### src/rtl/zext_flag_pkg.sv
// Shared constants and the zero-extended flag legality check used by flag-stream consumers.
// Widths up to MAX_IN_W bits are handled by zero-extending the word before the check.
package zext_flag_pkg;
   localparam int IN_W_DEF    = 3;
   localparam int PACK_W_DEF  = 8;
   localparam int LEN_W       = $clog2(PACK_W_DEF + 1);
   localparam int ERR_CNT_MAX = 255;
   localparam int MAX_IN_W    = 64;

   // Legal: every bit above bit 0 is zero, or (optionally) the whole word is ones.
   function automatic logic is_legal_zext(input logic [MAX_IN_W-1:0] word,
                                          input int unsigned          width,
                                          input logic                 accept_sext);
      logic [MAX_IN_W-1:0] mask;
      logic [MAX_IN_W-1:0] masked;
      mask   = (width >= MAX_IN_W) ? '1 : ((MAX_IN_W'(1) << width) - MAX_IN_W'(1));
      masked = word & mask;
      return ((masked >> 1) == '0) || (accept_sext && (masked == mask));
   endfunction
endpackage

### src/rtl/zext_flag_narrow.sv
// Narrows one zero-extended flag word to its boolean value and flags illegal encodings.
// Purely combinational; no handshake of its own.
module zext_flag_narrow
   import zext_flag_pkg::*;
#(
   parameter int IN_W        = IN_W_DEF,
   parameter bit ACCEPT_SEXT = 1'b0
) (
   input  logic [IN_W-1:0] word,
   output logic            flag,
   output logic            illegal
);
   logic [MAX_IN_W-1:0] word_ext;

   assign word_ext = MAX_IN_W'(word);
   assign flag     = word[0];
   assign illegal  = ~is_legal_zext(word_ext, unsigned'(IN_W), ACCEPT_SEXT);
endmodule

### src/rtl/zext_bool_flag_packer.sv
// Packs narrowed flags into PACK_W-bit words, first flag in bit 0; 1-cycle latency to dataOut_vld.
// Input stalls only while a finished word sits unaccepted in the output register.
module zext_bool_flag_packer
   import zext_flag_pkg::*;
#(
   parameter int IN_W        = IN_W_DEF,
   parameter int PACK_W      = PACK_W_DEF,
   parameter bit ACCEPT_SEXT = 1'b0
) (
   input  logic                         clk,
   input  logic                         rst_n,
   input  logic [IN_W-1:0]              dataIn_data,
   input  logic                         dataIn_last,
   input  logic                         dataIn_vld,
   output logic                         dataIn_rd,
   output logic [PACK_W-1:0]            dataOut_data,
   output logic [$clog2(PACK_W+1)-1:0]  dataOut_len,
   output logic                         dataOut_vld,
   input  logic                         dataOut_rd,
   output logic                         err,
   output logic [7:0]                   err_cnt
);
   localparam int LW = $clog2(PACK_W + 1);

   logic              flag;
   logic              illegal;
   logic              xfer;
   logic              complete;
   logic [PACK_W-1:0] acc;
   logic [PACK_W-1:0] acc_next;
   logic [LW-1:0]     fill_cnt;

   zext_flag_narrow #(
      .IN_W        (IN_W),
      .ACCEPT_SEXT (ACCEPT_SEXT)
   ) u_narrow (
      .word    (dataIn_data),
      .flag    (flag),
      .illegal (illegal)
   );

   assign dataIn_rd = rst_n & (~dataOut_vld | dataOut_rd);
   assign xfer      = dataIn_vld & dataIn_rd;
   assign complete  = xfer & (dataIn_last | (fill_cnt == LW'(PACK_W - 1)));
   // Bits above fill_cnt are always zero, so OR-ing in the new flag is enough.
   assign acc_next  = acc | (PACK_W'(flag) << fill_cnt);

   always_ff @(posedge clk) begin
      if (!rst_n) begin
         acc          <= '0;
         fill_cnt     <= '0;
         dataOut_data <= '0;
         dataOut_len  <= '0;
         dataOut_vld  <= 1'b0;
         err          <= 1'b0;
         err_cnt      <= '0;
      end else begin
         if (complete) begin
            dataOut_data <= acc_next;
            dataOut_len  <= fill_cnt + LW'(1);
            dataOut_vld  <= 1'b1;
         end else if (dataOut_rd) begin
            dataOut_vld  <= 1'b0;
         end

         if (xfer) begin
            if (complete) begin
               acc      <= '0;
               fill_cnt <= '0;
            end else begin
               acc      <= acc_next;
               fill_cnt <= fill_cnt + LW'(1);
            end
         end

         if (xfer && illegal) begin
            err <= 1'b1;
            if (err_cnt != 8'(ERR_CNT_MAX))
               err_cnt <= err_cnt + 8'd1;
         end
      end
   end
endmodule

### config.mk
export PLATFORM = ihp-sg13g2
export DESIGN_NAME = zext_bool_flag_packer
export DESIGN_NICKNAME = d
export VERILOG_FILES = /design/src/rtl/zext_flag_pkg.sv /design/src/rtl/zext_flag_narrow.sv /design/src/rtl/zext_bool_flag_packer.sv
export SDC_FILE = /design/constraint.sdc
export NUM_CORES = 1
export LEC_CHECK = 0
export BUFFER_PORTS_ARGS = -buffer_cell sg13g2_buf_4
export CORE_ASPECT_RATIO = 1.4
export CORE_MARGIN = 24
export CORE_UTILIZATION = 50
export CTS_CLUSTER_DIAMETER = 120
export CTS_CLUSTER_SIZE = 4
export DETAILED_ROUTE_END_ITERATION = 12
export PLACE_DENSITY_LB_ADDON = 0.08
export SLEW_MARGIN = 30
export SYNTH_ARGS = -nofsm -noshare
export SYNTH_HDL_FRONTEND = slang
export SYNTH_SLANG_ARGS = --single-unit
### constraint.sdc
create_clock -name clk -period 2.42 [get_ports clk]
set_clock_uncertainty 0.1 [all_clocks]
set_input_delay 0.484 -clock clk [delete_from_list [all_inputs] [get_ports clk]]
set_output_delay 0.484 -clock clk [all_outputs]
set_load 0.01 [all_outputs]
==> metrics.txt, run 1 <==
crit path launch type=primary input; area grow syn2layout=25.9%; CP Depth=4; status=finished, final reports clean; max cap viols=0; max incr delay on CP=roughly 0.11 ns; post-route insts no fill=approximately 260; n_diodes=0; Max H-tree Level=3; reg2reg start=err_cnt[0]; clock buffer depth=2; endpoints failing hold=0; clk slew on worst S/H paths=roughly 0.040 ns; Worst Tran Pin Value=between 0.3 and 0.4 ns; Detailed Route WL=between 6 and 7 mm; clk sinks=34; simple-gate share of the synthesized area=between 20% and 30%; global route overflow=0; Buf+Inv Stages, Crit Path=3; Routed Antenna Nets=0; Final min period=about 1.4 ns; final period utilization=59.4%; mux cell area share after synthesis=roughly 4.6%; Clk Latency, worst-skew pair=approximately 0.23 ns; mapped cell area=between 3000 and 4000 um2; Final setup violation count=0; Post-route DRC=0; max-fanout violation count=0; number of core rows=24; syn_area_per_cell=about 17 um2; worst path required time=approximately 1.8 ns; Net count, final=267; most used cell, CP=buf_4; Tapcell Cnt=0; Critical Path AT=about 0.85 ns; worst setup path endpoint=dataIn_rd; IO buf count=30; TritonCTS clock tree=done; Top FF cell, synth=dfrbpq_1; worst setup path class=in2out; Core ar.=a little over 6000 um2; Pleak=150 nW; post-cts sizing count=0; RSZ-0062 raised after global routing=false; Worst Hold Class=reg2reg; slowest CP cell=buf_4; Starting Density=about half; max_slew headroom=roughly 84%; share of post-route cells with drive strength above 1=between 15 and 20%; Placed Instances=between 200 and 250; CP delay by family, top=buffers and inverters; number of global-route vias before repair=approximately 1500; largest family of logic cells by synthesized area=simple AND/OR/NAND/NOR gates; die area=around 16000 um2; Compound-Gate Fraction of Synth Area=~11%; largest net degree at the start of global routing=9; commonest cells after routing, fill and taps aside=buf_4 (39), dfrbpq_1 (34), tiehi (34); gr usage total=roughly 5.6%; Post-CTS Setup Inserts=0; Critical Path Fanout Max=7; Worst Slack Setup Final=between 0.9 and 1 ns; most common cell after layout, fill and taps aside=buf_4; I/O Pins=31; first-pass GRT wire length=9.58 mm; setup TNS=0 ns; initial antenna violation count=0; Power Total=between 1 and 1.5 mW; Die Ht=between 100 and 150 um; die width=around 110 um; Initial DRT Pass Iterations=4; Num CTS Buffers=9; Worst Setup SP=rst_n; register area share after synthesis=a little over half; reg2reg end=err_cnt[4]; FF+latch count, synth=34; maximum clock rate=696 MHz; Place WS=slightly below 0.9 ns; wire per inst=23.2 um; # hold bufs at CTS=0; Max Slew Vio Count=0; nature of the critical path endpoint=output port; CP Cell Sequence=buf_4, inv_1, nor2_1, buf_4; Distinct cells, synth=30; worst r2r path cells=4; xor/xnor share of the synthesized area=~1.9%; CTS Root Buffer Type=buf_4; Syn. warnings=1; gpl congestion=0.496; Vias=about 1500; DR iter-0 viols=94; synthesized instance count=around 190; R2R setup slack=between 1 and 1.5 ns; Final Util=about two thirds; post-DR vias/cell=between 5 and 6; PD cells=~290 nW/um2; Detail Placement HPWL=slightly below 5 mm; maximum vdd ir drop=between 3000 and 4000 uV
cells in the mapped netlist (2+ instances only):
cell      instances  share of area (%)
xor2_1            2               0.93
nand4_1           3                1.0
and3_1            2               0.81
a21o_1            5                2.0
nor3_1           11                3.2
nor2_1           21                4.9
and4_1            2               0.93
mux2_1            8                4.6
nand2b_1          3               0.87
inv_1             8                1.4
and3_2            2               0.81
xnor2_1           2               0.93
o21ai_1          12                3.5
and2_1            7                2.0
buf_1             2               0.46
buf_2             5                1.4
nor4_1            7                2.4
nand2_1          10                2.3
nand3_1          11                3.2
a21oi_1          18                5.2
dfrbpq_1         34                 53
nor2b_2           2               0.81
metrics by stage:
step,cell area (um2),hold WS [ns]
floorplan,3370,0.161
global placement,3780,0.174
detailed placement,3780,0.174
CTS,3950,0.185
global route,3950,0.212
finish,3950,0.183
cell type report:
cell class / instances / area (um2)
multi-input combinational: 134 / 1340
tie: 34 / 247
clock buffer: 9 / 131
sequential: 34 / 1670
timing repair buffer: 38 / 494
inverter: 8 / 43.5
fill: 324 / 2100
clock inverter: 6 / 32.7
tightest hold or removal path, delay by kind of cell, from the launching register on:
kind / cells / cell delay, ns
flip-flops: 1 / 0.18
AO/OA/AOI/OAI: 1 / 0.04
AND/OR/NAND/NOR: 1 / 0.03
how the worst min path moves through the flow:
stage          startpoint      to  slack, ns  cells past startpoint
4_1_cts            acc[2]  acc[2]       0.18                      2
5_1_grt            acc[0]  acc[0]       0.21                      2
3_3_place_gp       acc[2]  acc[2]       0.17                      2
2_1_floorplan      acc[0]  acc[0]       0.16                      2
3_5_place_dp       acc[2]  acc[2]       0.17                      2
6_report           acc[2]  acc[2]       0.18                      2
cell families (layout without fill, tap and decap cells):
family | Yosys count | count (layout)
AO/OA/AOI/OAI | 36 | 36
AND/OR/NAND/NOR | 86 | 86
flip-flops | 34 | 34
buffers and inverters | 16 | 61
multiplexers | 8 | 8
XOR/XNOR | 4 | 4
other | 1 | 34
flip-flops by register name, summed over array words and instances, names as in the netlist:
name / flops
dataOut_vld: 1
dataOut_len: 4
err_cnt: 8
acc: 8
dataOut_data: 8
fill_cnt: 4
err: 1
layer usage:
metal / GRT usage (%) / vias to the layer above / wire length [um]
Metal1: - / 788 / -
Metal2: 16.3 / 680 / 3620
Metal3: 6.97 / 45 / 2210
Metal4: 0.263 / 0 / 278
Metal5: 0 / - / 0
where the power goes:
group / total [mW] / switching [mW] / internal, mW
clock: 0.279 / 0.135 / 0.143
combinational: 0.0715 / 0.0412 / 0.0303
sequential: 0.781 / 0.00679 / 0.775
total: 1.13 / 0.183 / 0.948
(Power assumes the default switching activity.)
==> run 2, diff against run 1 <==
--- a/config.mk
+++ b/config.mk
@@ -5,6 +5,7 @@
 export SDC_FILE = /design/constraint.sdc
 export NUM_CORES = 1
 export LEC_CHECK = 0
+export ABC_AREA = 1
 export BUFFER_PORTS_ARGS = -buffer_cell sg13g2_buf_4
 export CORE_ASPECT_RATIO = 1.4
 export CORE_MARGIN = 24
==> constraint.sdc (replaced) <==
create_clock -name clk -period 1.3 [get_ports clk]
set_clock_uncertainty 0.1 [all_clocks]
set_input_delay 0.26 -clock clk [delete_from_list [all_inputs] [get_ports clk]]
set_output_delay 0.26 -clock clk [all_outputs]
set_load 0.01 [all_outputs]
==> run 2 against run 1 <==
  * Clock-buffer cell count stayed put
  * Wire length is 9.1% lower
  * Synthesized cell count is 1.1% higher
  * Critical path type is now reg2reg
  * Largest cell class unchanged
  * Worst setup slack worse by 0.87 ns
  * Largest power group unchanged
  * Non-clock buffer count is 13 higher
==> metrics.txt, run 2 <==
status=finished, final reports clean; max cap viols=0; max_slew headroom=about nine tenths; Detailed Route WL=5.55 mm; clk sinks=34; most common cell after layout, fill and taps aside=buf_4; reg2reg start=fill_cnt[3]; Hold Slack=approximately 0.11 ns; Filler cells=between 200 and 300; worst setup path class=reg2reg; maximum clock rate=roughly 850 MHz; I/O Pins=31; number of core rows=23; crit path launch type=register; Worst Slack Setup Final=0.117 ns; post-DR vias/cell=a little over 5; worst r2r path cells=8; Place WS=0.00261 ns; reg2reg end=dataOut_data[6]; global route overflow=0; Final setup violation count=0; Core ar.=about 5600 um2; Final min period=1.18 ns; Routed Antenna Nets=0; clk slew on worst S/H paths=roughly 0.04 ns; gpl congestion=0.531; mapped cell area=~3000 um2; Max Slew Vio Count=0; CTS Root Buffer Type=buf_4; Max H-tree Level=3; area grow syn2layout=31.8%; nature of the critical path endpoint=register; die area=15800 um2; Worst Tran Pin Value=about 0.21 ns; final period utilization=roughly 90%; syn_area_per_cell=about 16 um2; Starting Density=52.9%; n_diodes=0; worst path required time=around 1.3 ns; Distinct cells, synth=22; IO buf count=30; # hold bufs at CTS=0; Area contributors post-synth=dfrbpq_1 (56%), nand3_1 (6.4%), nor2_1 (6.3%), o21ai_1 (6.1%), a21oi_1 (5.5%); initial antenna violation count=0; CP Cell Sequence=nor2_1, inv_2, nor2_2, nor2_2, nor2_2, buf_1, o21ai_1, o21ai_1; RSZ-0062 raised after global routing=false; Tapcell Cnt=0; max-fanout violation count=0; Worst Hold Class=in2reg; top-area cell type share of the netlist area=about 56%; synthesized instance count=approximately 190; R2R setup slack=0.12 ns; most instantiated cells after synthesis=dfrbpq_1 (34), nor2_1 (26), inv_1 (24), nand3_1 (21), o21ai_1 (20); DR iter-0 viols=roughly 130; die width=113 um; Critical Path Fanout Max=6; Placed Instances=between 200 and 300; Pleak=123 nW; FF+latch count, synth=34; Net count, final=~290; largest net degree at the start of global routing=9; CP Depth=8; number of global-route vias before repair=1504; worst setup path endpoint=dataOut_data[6]; Syn. warnings=1; Critical Path AT=between 1 and 1.5 ns; CP delay by family, top=simple AND/OR/NAND/NOR gates; endpoints failing hold=0; TritonCTS clock tree=done; Buf+Inv Stages, Crit Path=2; share of post-route cells with drive strength above 1=between 10% and 20%; register area share after synthesis=between 50 and 60%; first-pass GRT wire length=9.09 mm; slowest CP cell=dfrbpq_1; Vias=between 1000 and 1500; Yosys top cell by area=dfrbpq_1; Clk Latency, worst-skew pair=around 0.22 ns; max incr delay on CP=0.21 ns; Post-route DRC=0; maximum vdd ir drop=5560 uV; Detail Placement HPWL=about 4.5 mm; gr usage total=about 5.4%; most used cell, CP=nor2_2; Worst Setup SP=fill_cnt[3]; Die Ht=about 140 um; setup TNS=0 ns; Post-CTS Setup Inserts=0; Num CTS Buffers=9; post-cts sizing count=0; biggest regs=acc: 8 flops, dataOut_data: 8 flops, err_cnt: 8 flops; PD cells=541 nW/um2; Top FF cell, synth=dfrbpq_1; most frequent cell after synthesis=dfrbpq_1; Initial DRT Pass Iterations=4; clock buffer depth=2; post-route insts no fill=about 280; wire per inst=about 20 um; commonest cells after routing, fill and taps aside=buf_4 (39), dfrbpq_1 (34), tiehi (34)
==> run 2: where the power goes <==
part / internal, mW / switching, mW
registers: 1.45 / 0.0109
logic: 0.0620 / 0.0882
clock network: 0.267 / 0.252
total: 1.78 / 0.351
==> run 2: final cells by class <==
class	count	area [um2]	area share, %
Clock inverter	6	32.7	0.831
Inverter	28	167	4.25
Timing Repair Buffer	51	593	15.1
Sequential cell	34	1670	42.4
Clock buffer	9	131	3.32
Tie cell	34	247	6.28
Multi-Input combinational cell	120	1090	27.8
==> run 2: logic make-up (layout without fill, tap and decap cells) <==
group	Yosys count	in the layout	share of synthesized area, %
AO/OA/AOI/OAI	39	39	12.1
XOR/XNOR	7	7	3.41
buffers and inverters	32	94	7.18
flip-flops	34	34	55.9
other	1	34	0.243
AND/OR/NAND/NOR	74	74	21.2
==> run 2: per-layer routing <==
metal / vias to the layer above / part of all wire [%] / global-route usage [%] / wire length, um
Metal1: 796 / - / - / -
Metal5: - / 0 / 0 / 0
Metal2: 614 / 58 / 14.9 / 3230
Metal4: 0 / 2.6 / 0 / 144
Metal3: 24 / 39 / 7.59 / 2170
==> run 2: worst min path at each step <==
stage / from / cells after the start / end
floorplan: acc[1] / 2 / acc[1]
global placement: acc[6] / 2 / acc[6]
detailed placement: acc[6] / 2 / acc[6]
CTS: rst_n / 3 / err_cnt[2]
global route: rst_n / 3 / err_cnt[7]
finish: rst_n / 3 / err_cnt[2]
==> run 2: stage by stage <==
stage | instance area [um2] | util (%) | power, mW
4_1_cts | 3930 | 69.8 | 2.14
2_1_floorplan | 3220 | - | 1.55
6_report | 3930 | 69.8 | 2.13
3_3_place_gp | 3770 | 66.9 | 1.62
5_1_grt | 3930 | 69.8 | 2.21
3_5_place_dp | 3770 | 66.9 | 1.62
==> run 2: worst min-delay path, stage by stage <==
cell and delay [ns]:
buf_4 0.06, inv_4 0.05, a21oi_1 0.03
